<file path="src/rtl/alu_bus_sequencer.sv">
// Sequences register-file and ALU strobes so exactly one agent drives the matrix bus per cycle.
// Strobes are registered from next state: LOAD1 visible the cycle after start is accepted; start is ignored while busy.
module alu_bus_sequencer #(
  parameter int ADDR_W   = 3,
  parameter int TIMEOUT  = 64,
  parameter int OVER_BIT = 6
) (
  input  logic              clock,
  input  logic              reset,
  input  logic              start,
  input  logic [6:0]        opcode,
  input  logic [ADDR_W-1:0] src1,
  input  logic [ADDR_W-1:0] src2,
  input  logic [ADDR_W-1:0] dest,
  output logic              busy,
  output logic              instr_done,
  output logic              error,
  output logic              rf_rd_en,
  output logic [ADDR_W-1:0] rf_rd_addr,
  output logic              rf_wr_en,
  output logic [ADDR_W-1:0] rf_wr_addr,
  output logic              alu_enable,
  output logic              alu_in1,
  output logic              alu_in2,
  output logic              alu_compute,
  output logic              alu_out,
  output logic              alu_over,
  output logic [6:0]        alu_operation,
  input  logic              alu_done
);

  localparam int CNT_W = $clog2(TIMEOUT + 1);

  localparam logic [2:0] S_IDLE    = 3'd0;
  localparam logic [2:0] S_LOAD1   = 3'd1;
  localparam logic [2:0] S_LOAD2   = 3'd2;
  localparam logic [2:0] S_COMPUTE = 3'd3;
  localparam logic [2:0] S_WB      = 3'd4;
  localparam logic [2:0] S_WB_OVER = 3'd5;
  localparam logic [2:0] S_ACK     = 3'd6;
  localparam logic [2:0] S_ABORT   = 3'd7;

  logic [2:0]        state;
  logic [2:0]        nxt;
  logic [CNT_W-1:0]  cnt;
  logic [6:0]        op_q;
  logic [ADDR_W-1:0] src2_q;
  logic [ADDR_W-1:0] dest_q;

  assign alu_operation = op_q;

  // alu_done is tested before the timeout so a simultaneous done still writes back.
  always_comb begin
    nxt = state;
    case (state)
      S_IDLE:    if (start) nxt = S_LOAD1;
      S_LOAD1:   nxt = S_LOAD2;
      S_LOAD2:   nxt = S_COMPUTE;
      S_COMPUTE: begin
        if (alu_done)                              nxt = S_WB;
        else if (cnt == CNT_W'(TIMEOUT - 1))       nxt = S_ABORT;
      end
      S_WB:      nxt = op_q[OVER_BIT] ? S_WB_OVER : S_ACK;
      S_WB_OVER: nxt = S_ACK;
      S_ACK:     nxt = S_IDLE;
      S_ABORT:   nxt = S_IDLE;
      default:   nxt = S_IDLE;
    endcase
  end

  always_ff @(posedge clock) begin
    if (reset) begin
      state       <= S_IDLE;
      cnt         <= '0;
      op_q        <= '0;
      src2_q      <= '0;
      dest_q      <= '0;
      busy        <= 1'b0;
      instr_done  <= 1'b0;
      error       <= 1'b0;
      rf_rd_en    <= 1'b0;
      rf_rd_addr  <= '0;
      rf_wr_en    <= 1'b0;
      rf_wr_addr  <= '0;
      alu_enable  <= 1'b0;
      alu_in1     <= 1'b0;
      alu_in2     <= 1'b0;
      alu_compute <= 1'b0;
      alu_out     <= 1'b0;
      alu_over    <= 1'b0;
    end else begin
      state <= nxt;
      cnt   <= (state == S_COMPUTE) ? cnt + CNT_W'(1) : '0;
      if (state == S_IDLE && start) begin
        op_q   <= opcode;
        src2_q <= src2;
        dest_q <= dest;
      end
      busy        <= (nxt != S_IDLE);
      instr_done  <= (nxt == S_ACK);
      error       <= (nxt == S_ABORT);
      rf_rd_en    <= (nxt == S_LOAD1) || (nxt == S_LOAD2);
      // LOAD1 is only reached from an accepted start, so src1 is taken straight from the port.
      rf_rd_addr  <= (nxt == S_LOAD1) ? src1 :
                     (nxt == S_LOAD2) ? src2_q : '0;
      rf_wr_en    <= (nxt == S_WB) || (nxt == S_WB_OVER);
      rf_wr_addr  <= (nxt == S_WB)      ? dest_q :
                     (nxt == S_WB_OVER) ? dest_q + ADDR_W'(1) : '0;
      alu_enable  <= (nxt == S_LOAD1) || (nxt == S_LOAD2) || (nxt == S_COMPUTE) ||
                     (nxt == S_WB) || (nxt == S_WB_OVER);
      alu_in1     <= (nxt == S_LOAD1);
      alu_in2     <= (nxt == S_LOAD2);
      alu_compute <= (nxt == S_COMPUTE);
      alu_out     <= (nxt == S_WB);
      alu_over    <= (nxt == S_WB_OVER);
    end
  end

endmodule

</file>
<file path="config.mk">
export PLATFORM = asap7
export DESIGN_NAME = alu_bus_sequencer
export DESIGN_NICKNAME = d
export VERILOG_FILES = /design/src/rtl/alu_bus_sequencer.sv
export SDC_FILE = /design/constraint.sdc
export NUM_CORES = 1
export LEC_CHECK = 0
export ABC_CLOCK_PERIOD_IN_PS = 870
export BUFFER_PORTS_ARGS = -buffer_cell BUFx4_ASAP7_75t_R
export CAP_MARGIN = 10
export CORE_ASPECT_RATIO = 1.25
export CORE_UTILIZATION = 58
export CORNER = WC
export CTS_CLUSTER_DIAMETER = 20
export DETAILED_ROUTE_END_ITERATION = 7
export PLACE_DENSITY = 0.95
export SYNTH_ARGS = -nofsm -noshare
export SYNTH_HDL_FRONTEND = slang
export SYNTH_SLANG_ARGS = --single-unit
</file>
<file path="constraint.sdc">
# times in ps, capacitances in fF
create_clock -name clock -period 870 [get_ports clock]
set_input_delay 43.5 -clock clock [delete_from_list [all_inputs] [get_ports clock]]
set_output_delay 43.5 -clock clock [all_outputs]
set_load 3 [all_outputs]
</file>
Yosys cells after proc, flatten, opt, wreduce, memory -nomap -nowiden
Cells that the tools add are included.
{ "word_totals": {"register_bits": 40, "out_inout_bits": 24, "word_cells": 55, "inputBits": 20} }
{ "op_classes": {"bitwise": 1, "addsub": 2, "n_reduce_logical": 10, "eq_ne": 15, "mux": 9} }
{ "op_table": {"columns": ["operator", "count"], "rows": [
  ["3-bit == test (second input constant)", 8],
  ["3-bit two-way mux", 7],
  ["3-bit case mux with 7 select lines", 1],
  ["3-bit by 2-bit == test with 1-bit output (second input constant)", 4],
  ["7-bit by 1-bit adder with 7-bit output (second input constant)", 1],
  ["7-bit by 6-bit == test with 1-bit output (second input constant)", 1],
  ["3-bit by 1-bit == test with 1-bit output (second input constant)", 2],
  ["1-bit logical OR", 5],
  ["2-bit OR reduction", 2],
  ["3-bit by 1-bit adder with 3-bit output (second input constant)", 1],
  ["3-bit zero test", 1],
  ["3-bit nonzero test", 1],
  ["2-bit two-way mux", 1],
  ["1-bit logical AND", 1],
  ["1-bit NOT", 1]
]} }

Logic depth before layout (Yosys ltp)
Gate-level depths: netlist of the first run.
{ "logic_depth": {"depth_word": 9, "ltp_mapped": 7, "ltp_nobuf": 5} }

Worst setup path after synthesis of the first run
OpenSTA, ideal clock, no wires.
{ "synth_timing": {"path_type": "register to register", "startpoint": "register cnt[0]", "endpoint": "register rf_wr_addr[1]", "n_path_buf": 0, "stages_incl_launch_ff": 6, "setup_time_ps": 29.9, "path_slack_ps": 487.5, "t_arrival_ps": 352.6, "t_required_ps": 840.1, "period_less_slack_ps": 382.5, "path_cell_list": "DFFHQNx1 > OR5x1 > NOR2x1 > AOI221x1 > OR4x1 > NAND2x1"} }
{ "synth_between": {"elab_chain_len": 7, "elab_cells_between_ends": 8, "cone_classes": "eq/ne (3); mux (5)"} }
{ "synth_rtl": {"columns": ["element", "line", "source"], "rows": [
  ["start, declared", "45", "logic [CNT_W-1:0] cnt;"],
  ["start signal, assigned", "93", "cnt <= (state == S_COMPUTE) ? cnt + CNT_W'(1) : '0;"],
  ["7-bit by 6-bit == test with 1-bit output (*)", "61", "else if (cnt == CNT_W'(TIMEOUT - 1)) nxt = S_ABORT;"],
  ["3-bit two-way mux (*)", "61", null],
  ["3-bit two-way mux (*)", "60", "if (alu_done) nxt = S_WB;"],
  ["3-bit case mux with 7 select lines (*)", "55", "case (state)"],
  ["3-bit == test", "108", "(nxt == S_WB_OVER) ? dest_q + ADDR_W'(1) : '0;"],
  ["3-bit two-way mux", "108", null],
  ["3-bit two-way mux (*)", "107", "rf_wr_addr <= (nxt == S_WB) ? dest_q :"],
  ["end signal, assigned", "107", null],
  ["end, declared", "21", "output logic [ADDR_W-1:0] rf_wr_addr,"]
]} }
Mark *: on every way between the ends. The rest lies on a longest branch, timed or not.
A chain may end at the register's enable or synchronous reset.

Worst setup path in the final report of the first run
{ "layout_timing": {"startpoint": "register state[2]", "endpoint": "register state[0]"} }
{ "layout_between": {"elab_chain_len": 3, "elab_cells_between_ends": 10, "cone_classes": "eq/ne (7); mux (1); reduce/logical (2)"} }
{ "layout_rtl": {"columns": ["element", "line", "source"], "rows": [
  ["start, declared", "43", "logic [2:0] state;"],
  ["start signal, assigned", "92", "state <= nxt;"],
  ["3-bit == test", "55", null],
  ["2-bit OR reduction (no line)", null, null],
  ["3-bit case mux with 7 select lines (*)", "55", null]
]} }
Marks and branches as above.

==> summary.txt, run 1 <==
Status
  • Status: finished, final reports clean

Place
  • I/O Buffers: 43
  • DP Area: around 29 µm²
  • Routability cong.: 0.5047
  • Post-detailed-placement half-perimeter wirelength: just under 300 µm
  • Worst slack at placement: 418.8 ps

Route
  • Pre-antenna DRT Iters: 3
  • Vias/cell: 5.727
  • Residual DRC: 0
  • Via count: 1592
  • M3 routed WL: roughly 180 µm
  • Iter 0 DRT Violations: 56
  • Avg WL per Cell: 1.360 µm
  • Routed Antenna Nets: 0
  • Final wirelength: between 300 and 400 µm
  • M2 wire length: around 130 µm
  • M4 WL post-DR: 46 µm

Synthesis
  • Register area share after synthesis: between 40% and 50%
  • Top cell type's share of synthesized area: 47.76%
  • Synth cell types: 23
  • Synthesized flop and latch total: 40
  • Cells after Synth: 193
  • Post-synth top area cell: DFFHQNx1
  • Ys Warns: 1
  • Cell area after synthesis: roughly 24 µm²
  • Post-Syn Area per Cell: roughly 0.13 µm²
  • Syn Nets: 213
  • Synth top area cells: DFFHQNx1 48%, BUFx2 6.9%, INVx1 6.8%, OA211x2 6.7%, AO21x1 4.3%

CTS
  • CTS sink count: 40
  • Clk Latency, worst-skew pair: 82 ps
  • Postcts setup bufs: 0
  • H-tree depth: 2
  • Root Driver: BUFx2
  • Clock Pin Slew Worst Setup and Hold Paths: 59 ps
  • CTS tree: built
  • Post-CTS Resized: 0
  • Total CTS buffers: 5
  • Hold Buf Count CTS: 1
  • Clk buf depth: 2

Timing
  • RSZ-0062 raised after global routing: no
  • Crit share post-route: a little over half
  • Slew @ Worst Pin: 160.9 ps
  • Max Freq: 2148 MHz
  • Max-slew violation count: 0
  • Skew final: 10.13 ps
  • TNS Setup: 0 ps
  • Final hold viol count: 0
  • # setup viols final: 0
  • Fin crit period: 465.6 ps
  • Final worst slack: 404.4 ps
  • Slew margin rel.: between 40% and 50%

Worst setup path
  • Crit Path Category: flop to flop
  • Critical Path AT: 527 ps
  • WP data required: 932 ps
  • Reg2Reg Depth: 4
  • CP startpoint kind: flop
  • Setup crit end kind: flop
  • Max Fanout on Critical Path: 15

Finish
  • Area Overhead vs Synth: 22.45%
  • Final-layout fill cell count: slightly below 200
  • Diode count: 0
  • Multi-input gate area: 9.419 µm²
  • Final #Nets: ~250
  • Final instance area: about 30 µm²
  • Reg area: 11.66 µm²
  • Share of cells above drive strength 1: roughly 41%
  • Commonest cells after routing, fill and taps aside: 43 x BUFx4, 40 x DFFHQNx1, 38 x INVx1
  • Commonest non-fill, non-tap cell in the layout: BUFx4
  • Fin util: 74.42%

Floorplanning
  • Initial Util: about 61%
  • Core area: around 40 µm²
  • Die Width: 7.803 µm
  • Chip Height: 9.254 µm
  • Die ar.: between 70 and 80 µm²
  • Row cnt: 26
  • I/O pins: 44

Power
  • VDD IR max: 1985 µV
  • Switching share of power: 25.78%
  • P_sw: 0.00002550 W
  • Sequential fraction of design power: 49.9%
  • Pint: 0.00007302 W
  • Lkg Pwr: 395.0 nW
  • Comb pwr share: 22.8%
  • P per Cell Area: 3308 nW/µm²
  • Clock share of power: 27.3%

Worst hold path
  • WHS Path Cells: 3
  • HP Class: input pin to flop

Global routing
  • First-pass GRT wire length: 628 µm
  • GRT Resource Usage Total: 6.888%
  • Number of global-route vias before repair: 1556
  • Total gr overflow: 0
  • Largest net degree at the start of global routing: 19

Flow run
  • Maximum capacitance violations: 0
## final cells by class
type / instances / share of cell area, %
inverters: 38 / 5.558
flip-flops and latches: 40 / 39.01
clock buffers: 8 / 2.974
multi-input cells: 92 / 31.50
well taps: 52 / 5.071
repair buffers: 48 / 15.89
## critical path, stage by stage, from the launching register on
cell and delay [ps]:
DFFHQNx1 126, AND3x1 116, NAND2x1 94, OA211x2 93, NOR2x1 17
## power groups by stage
stage | Clock (W) | Sequential, W | Combinational (W)
after global routing | 0.0000285 | 0.0000496 | 0.0000235
after CTS | 0.0000272 | 0.0000494 | 0.0000223
after global placement | 0 | 0.0000512 | 0.0000218
after floorplan | 0 | 0.0000507 | 0.0000183
final | 0.0000270 | 0.0000494 | 0.0000225
after detailed placement | 0 | 0.0000512 | 0.0000221
## stage by stage
step	power [W]	hold WS, ps	cells
6_report	0.00009892	10.96	278
2_1_floorplan	0.00006898	57.17	193
5_1_grt	0.0001017	5.840	278
4_1_cts	0.00009888	0.3418	274
3_5_place_dp	0.00007339	85.23	265
3_3_place_gp	0.00007300	85.08	265
## layer usage
| metal | GRT usage, % | vias up | part of all wire, % |
|---|---|---|---|
| M7 | 0 | - | 0 |
| M6 | 0 | 0 | 0 |
| M2 | 12.83 | 792 | 33 |
| M3 | 13.28 | 102 | 48 |
| M4 | 3.592 | 28 | 12 |
| M5 | 4.268 | 0 | 6.1 |
| M1 | - | 670 | - |
## logic make-up after synthesis
family / after synthesis / share of synthesized area [%]
xor+xnor: 4 / 2.627
flops: 40 / 47.76
compound gates: 40 / 18.21
simple gates: 48 / 17.73
buf+inv: 61 / 13.67
## Yosys cell counts
master	instances
OAI22x1	1
NAND2x1	8
AND2x2	9
OA22x2	1
AO22x1	3
OAI21x1	3
AND3x1	9
AOI21x1	1
INVx1	38
DFFHQNx1	40
NOR2x1	7
OR2x2	5
XNOR2x2	2
OR3x1	2
OR5x1	1
OR4x1	4
AO21x1	12
OA211x2	14
BUFx2	23
AOI221x1	1
AND4x1	3
XOR2x2	2
OA21x2	4
## flip-flops by register name, summed over array words and instances, names as in the netlist
signal / cells
dest_q: 3
alu_in1: 1
instr_done: 1
rf_rd_addr: 3
rf_wr_addr: 3
alu_enable: 1
cnt: 7
alu_over: 1
error: 1
alu_operation: 7
busy: 1
rf_rd_en: 1
state: 3
alu_out: 1
rf_wr_en: 1
alu_compute: 1
alu_in2: 1
src2_q: 3
## worst paths after layout
path / slack, ps / end / startpoint
max: 404 / state[0]$_SDFF_PP0_ / state[2]$_SDFF_PP0_
min: 11 / state[0]$_SDFF_PP0_ / reset
max reg2reg: 404 / state[0]$_SDFF_PP0_ / state[2]$_SDFF_PP0_
min reg2reg: 92 / rf_rd_addr[0]$_SDFF_PP0_ / src2_q[0]$_SDFFE_PP0P_
Note: power is estimated with default switching activity, not from simulation.
==> inputs of run 2 (changes only) <==
- ABC_CLOCK_PERIOD_IN_PS: 870 -> 390
- CORE_UTILIZATION: 58 -> 49
- PLACE_DENSITY: 0.95 -> 0.88
- clock period: 870 -> 390 ps (I/O delays scaled with it)
==> run 2 against run 1 <==
Compared with the run above:
- worst hold slack worse by 6.4 ps
- final cell count up 12%
- sequential cell count unchanged
- cell area grew 7.8%
- non-clock buffer count up 30
- clock skew down 2.2 ps
- routed wire length is 9.3% higher
- power increased by 130%
- first-iteration DRC count down 52%
- sequential share of layout area decreased by 2.8 points
- critical endpoint is now rf_wr_addr[1]$_SDFF_PP0_
==> summary.txt, run 2 (synthesis results as in run 1) <==
Worst hold path
  • WHS Endpoint: rf_rd_addr[0]$_SDFF_PP0_
  • Worst hold start: src1[0]
  • WHS Path Cells: 3
  • HP Class: input pin to flop

Floorplanning
  • Core area: 47.36 µm²
  • Chip Height: 9.893 µm
  • Row cnt: 28
  • Die ar.: 82.25 µm²
  • I/O pins: 44
  • Die Width: 8.314 µm
  • Initial Util: between 50% and 60%

Worst setup path
  • Cell Chain, Critical Path: OR5x1 > NOR2x1 > AOI221x1 > OR4x1 > NAND2x1
  • Reg-to-reg endpoint: rf_wr_addr[1]$_SDFF_PP0_
  • Reg2Reg Depth: 5
  • Worst R2R Start: cnt[0]$_SDFF_PP0_
  • Slowest CP cell: DFFHQNx1
  • Critical Path AT: 430 ps
  • Crit-path max cell delay: 90 ps
  • Crit Path Category: flop to flop
  • CP startpoint kind: flop
  • Worst R2R Setup Slack: approximately 17 ps
  • Max Fanout on Critical Path: 7
  • WP data required: approximately 450 ps
  • Setup crit end kind: flop

Global routing
  • Largest net degree at the start of global routing: 18
  • Grt M3 use: 14.06%
  • M4 GRT Util: 3.424%
  • Total gr overflow: 0
  • GRT Resource Usage Total: about 6.7%
  • Number of global-route vias before repair: ~1800
  • First-pass GRT wire length: 705 µm
  • GR peak layer: M3
  • M2 usage: a little under an eighth

Status
  • Status: finished, final reports clean

Route
  • Routed Antenna Nets: 0
  • Iter 0 DRT Violations: 27
  • Final wirelength: 413 µm
  • Avg WL per Cell: 1.324 µm
  • Residual DRC: 0
  • Via count: 1695
  • Pre-antenna DRT Iters: 4
  • Vias/cell: 5.433

Timing
  • Final hold viol count: 0
  • Crit share post-route: 95.67%
  • Fin crit period: 373.1 ps
  • Max Freq: between 2000 and 3000 MHz
  • Slew margin rel.: roughly two thirds
  • RSZ-0062 raised after global routing: no
  • # setup viols final: 0
  • TNS Setup: 0 ps
  • Skew final: 7.925 ps
  • Max-slew violation count: 0
  • Slew @ Worst Pin: 105.3 ps

Place
  • Routability cong.: 0.4861
  • I/O Buffers: 43
  • Post-detailed-placement half-perimeter wirelength: 311.7 µm
  • Placed cell count: 282

CTS
  • CTS tree: built
  • Clk buf depth: 2
  • Total CTS buffers: 5
  • H-tree depth: 2
  • Clk Latency, worst-skew pair: 78 ps
  • Clock Pin Slew Worst Setup and Hold Paths: 53 ps
  • CTS sink count: 40
  • Root Driver: BUFx2

Finish
  • Final #Nets: ~280
  • Final-layout fill cell count: 236
  • Commonest non-fill, non-tap cell in the layout: BUFx4
  • Finished Layout Cells: about 310
  • Commonest cells after routing, fill and taps aside: 43 x BUFx4, 40 x DFFHQNx1, 39 x BUFx2
  • Diode count: 0
  • Area Overhead vs Synth: 31.94%
  • Share of cells above drive strength 1: about half

Power
  • P per Cell Area: 6953 nW/µm²
  • Lkg Pwr: 430.5 nW
  • VDD IR max: 1796 µV

Flow run
  • Maximum capacitance violations: 0
==> run 2: stage by stage <==
step	setup WS, ps	utilization (%)	hold WS, ps	power (W)	instance area, µm²
after floorplan	7.496	-	33.17	0.0001535	24.42
after global routing	0.5117	68.04	0.8645	0.0002303	32.22
after detailed placement	7.393	62.78	63.11	0.0001660	29.73
after CTS	0.8879	67.58	2.408	0.0002246	32.00
after global placement	15.51	62.78	62.43	0.0001654	29.73
final	16.90	68.04	4.591	0.0002240	32.22
==> run 2: worst max-delay path: cells and delay by family, from the launching register on <==
| kind | cells | cell delay, ps |
|---|---|---|
| simple gates | 4 | 203 |
| flops | 1 | 90 |
| compound gates | 1 | 60 |
==> run 2: area by class of cell <==
cell class / instances / area, µm² / area share (%)
flip-flops and latches: 40 / 11.66 / 36.20
well taps: 56 / 1.633 / 5.068
repair buffers: 78 / 6.955 / 21.58
clock buffers: 8 / 0.8894 / 2.760
multi-input cells: 92 / 9.419 / 29.23
inverters: 38 / 1.662 / 5.158
==> run 2: worst max path at each step <==
stage               slack, ps               from                  endpoint
floorplan                   7  cnt[0]$_SDFF_PP0_  rf_wr_addr[1]$_SDFF_PP0_
global placement           16  cnt[4]$_SDFF_PP0_  rf_wr_addr[1]$_SDFF_PP0_
detailed placement          7  cnt[4]$_SDFF_PP0_  rf_wr_addr[1]$_SDFF_PP0_
CTS                       0.9  cnt[4]$_SDFF_PP0_  rf_wr_addr[1]$_SDFF_PP0_
global route              0.5  cnt[0]$_SDFF_PP0_  rf_wr_addr[1]$_SDFF_PP0_
finish                     17  cnt[0]$_SDFF_PP0_  rf_wr_addr[1]$_SDFF_PP0_
==> run 2: routing by layer <==
layer,routed length [µm],share of wire [%]
M7,0,0
M6,0,0
M5,25,6.1
M4,41,9.9
M3,207,50
M2,138,33
==> run 2: report_power, final <==
part           internal, W  switching, W
Clock            0.0000307     0.0000287
Sequential        0.000106    0.00000337
Combinational    0.0000300     0.0000250
==> run 2: timing repair <==
action | in CTS | in global routing
setup endpoints to repair | 0 | 9
setup buffers | 0 | 3
hold buffers | 19 | 0
resized for setup | 0 | 0
hold endpoints to repair | 23 | 0
==> inputs of run 3 (changes only) <==
==> constraint.sdc (replaced) <==
# times in ps, capacitances in fF
create_clock -name clock -period 390 [get_ports clock]
set_input_delay 0 -clock clock [delete_from_list [all_inputs] [get_ports clock]]
set_output_delay 0 -clock clock [all_outputs]
set_load 3 [all_outputs]
==> run 3 against run 2 <==
Compared with the run above:
- clock power barely moved
- utilization rose by 2.9 points
- sequential cell count did not move
- setup slack got worse by 0.94 ps
- power rose by 1.6%
- maximum frequency fell by 0.25%
- sequential share of layout area fell by 1.5 points
- non-clock buffer count rose by 19
- largest cell class unchanged
==> summary.txt, run 3 (synthesis results as in run 1) <==
Status
  • Status: finished, final reports clean

Place
  • Post-detailed-placement half-perimeter wirelength: 311.7 µm
  • I/O Buffers: 43
  • Routability cong.: 0.4861
  • Placed cell count: 282
  • Worst slack at placement: 7.393 ps

Floorplanning
  • Row cnt: 28
  • Die ar.: 82.25 µm²
  • Initial Util: ~52%
  • Core area: 47.36 µm²
  • Die Width: 8.314 µm
  • I/O pins: 44
  • Chip Height: 9.893 µm

Worst setup path
  • Reg-to-reg endpoint: rf_wr_addr[1]$_SDFF_PP0_
  • Critical Path AT: 431 ps
  • Reg2Reg Depth: 5
  • Worst R2R Setup Slack: ~16 ps
  • Crit Path Category: flop to flop
  • Max Fanout on Critical Path: 7
  • WP data required: 447 ps
  • Setup crit end kind: flop
  • Worst R2R Start: cnt[0]$_SDFF_PP0_
  • CP startpoint kind: flop

Timing
  • RSZ-0062 raised after global routing: yes
  • Max-slew violation count: 0
  • Final hold viol count: 0
  • Fin crit period: 374.0 ps
  • # setup viols final: 0
  • Max Freq: 2674 MHz
  • Crit share post-route: 95.91%
  • Skew final: 7.334 ps
  • Slew margin rel.: around two thirds
  • Slew @ Worst Pin: 106.2 ps
  • Final worst slack: 15.96 ps

Route
  • Final wirelength: between 400 and 500 µm
  • M2 wire length: 156 µm
  • Via count: 1827
  • Pre-antenna DRT Iters: 2
  • Avg WL per Cell: 1.378 µm
  • Vias/cell: 5.520
  • M4 WL post-DR: 42 µm
  • M3 routed WL: 234 µm
  • Iter 0 DRT Violations: 12
  • Residual DRC: 0
  • Routed Antenna Nets: 0

Finish
  • Diode count: 0
  • Share of cells above drive strength 1: between 50 and 60%
  • Final #Nets: 294
  • Commonest cells after routing, fill and taps aside: 58 x BUFx2, 43 x BUFx4, 40 x DFFHQNx1
  • Commonest non-fill, non-tap cell in the layout: BUFx2
  • Reg area: 11.66 µm²
  • Finished Layout Cells: 331
  • Final-layout fill cell count: 232
  • Area Overhead vs Synth: 37.61%
  • Multi-input gate area: 9.419 µm²

Worst hold path
  • Worst hold start: alu_done
  • WHS Path Cells: 5
  • WHS Endpoint: alu_compute$_SDFF_PP0_
  • HP Class: input pin to flop

CTS
  • Post-CTS Resized: 0
  • H-tree depth: 2
  • Root Driver: BUFx2
  • Clock Pin Slew Worst Setup and Hold Paths: 53 ps
  • Clk buf depth: 2
  • CTS sink count: 40
  • Clk Latency, worst-skew pair: 78 ps
  • Total CTS buffers: 5
  • CTS tree: built

Flow run
  • Maximum capacitance violations: 0

Global routing
  • First-pass GRT wire length: 734 µm
  • GRT Resource Usage Total: 6.976%
  • Total gr overflow: 0
  • Number of global-route vias before repair: 1806
  • Largest net degree at the start of global routing: 18

Power
  • VDD IR max: 1814 µV
  • Comb pwr share: 25.7%
  • Sequential fraction of design power: 48.1%
  • P per Cell Area: a little under 7000 nW/µm²
  • Pint: 0.0001684 W
  • P_sw: 0.00005866 W
  • Clock share of power: 26.2%
  • Switching share of power: 25.78%
  • Lkg Pwr: 448.5 nW
run 3: worst max-delay path, cell delays in order, from the launching register on:
cell	delay (ps)
DFFHQNx1	90
OR5x1	85
NOR2x1	25
AOI221x1	61
OR4x1	74
NAND2x1	18
run 3: how the worst max path moves through the flow:
stage                      startpoint                        to  slack [ps]
floorplan           cnt[0]$_SDFF_PP0_  rf_wr_addr[1]$_SDFF_PP0_           7
global placement    cnt[4]$_SDFF_PP0_  rf_wr_addr[1]$_SDFF_PP0_          16
detailed placement  cnt[4]$_SDFF_PP0_  rf_wr_addr[1]$_SDFF_PP0_           7
CTS                 cnt[4]$_SDFF_PP0_  rf_wr_addr[1]$_SDFF_PP0_         0.9
global route        cnt[0]$_SDFF_PP0_  rf_wr_addr[1]$_SDFF_PP0_       -0.05
finish              cnt[0]$_SDFF_PP0_  rf_wr_addr[1]$_SDFF_PP0_          16
run 3: cell type report:
type	instances	area share (%)
sequential	40	34.71
inverter	38	4.946
timing repair buffer	97	24.82
multi-input combinational	92	28.03
clock buffer	8	2.646
tap	56	4.859
run 3: metrics by stage:
| stage | hold slack [ps] | setup TNS (ps) | cell area, µm² | util (%) | total power [W] |
|---|---|---|---|---|---|
| floorplan | 13.67 | 0 | 24.42 | - | 0.0001535 |
| global placement | 42.93 | 0 | 29.73 | 62.78 | 0.0001654 |
| detailed placement | 43.61 | 0 | 29.73 | 62.78 | 0.0001660 |
| CTS | 0.3131 | 0 | 32.59 | 68.81 | 0.0002256 |
| global route | 7.188 | -0.04985 | 33.61 | 70.97 | 0.0002331 |
| finish | 9.548 | 0 | 33.61 | 70.97 | 0.0002275 |
run 3: what timing repair did:
action / CTS / global route
endpoints found under the hold margin: 30 / 11
setup buffers: 0 / 3
hold buffers: 27 / 11
setup endpoints to repair: 0 / 9
run 3: power by group through the flow:
stage / Sequential (W) / Combinational (W) / Clock, W
3_3_place_gp: 0.000113 / 0.0000520 / 0
4_1_cts: 0.000109 / 0.0000564 / 0.0000599
5_1_grt: 0.000110 / 0.0000611 / 0.0000622
3_5_place_dp: 0.000114 / 0.0000525 / 0
6_report: 0.000109 / 0.0000585 / 0.0000597
2_1_floorplan: 0.000113 / 0.0000405 / 0
run 3: metal layers:
metal / up-vias / global-route usage (%) / share of wire (%)
M5: 0 / 3.174 / 4.8
M6: 0 / 0 / 0
M2: 941 / 12.56 / 34
M4: 23 / 3.373 / 9.2
M7: - / 0 / 0
M1: 768 / - / -
M3: 95 / 14.90 / 51
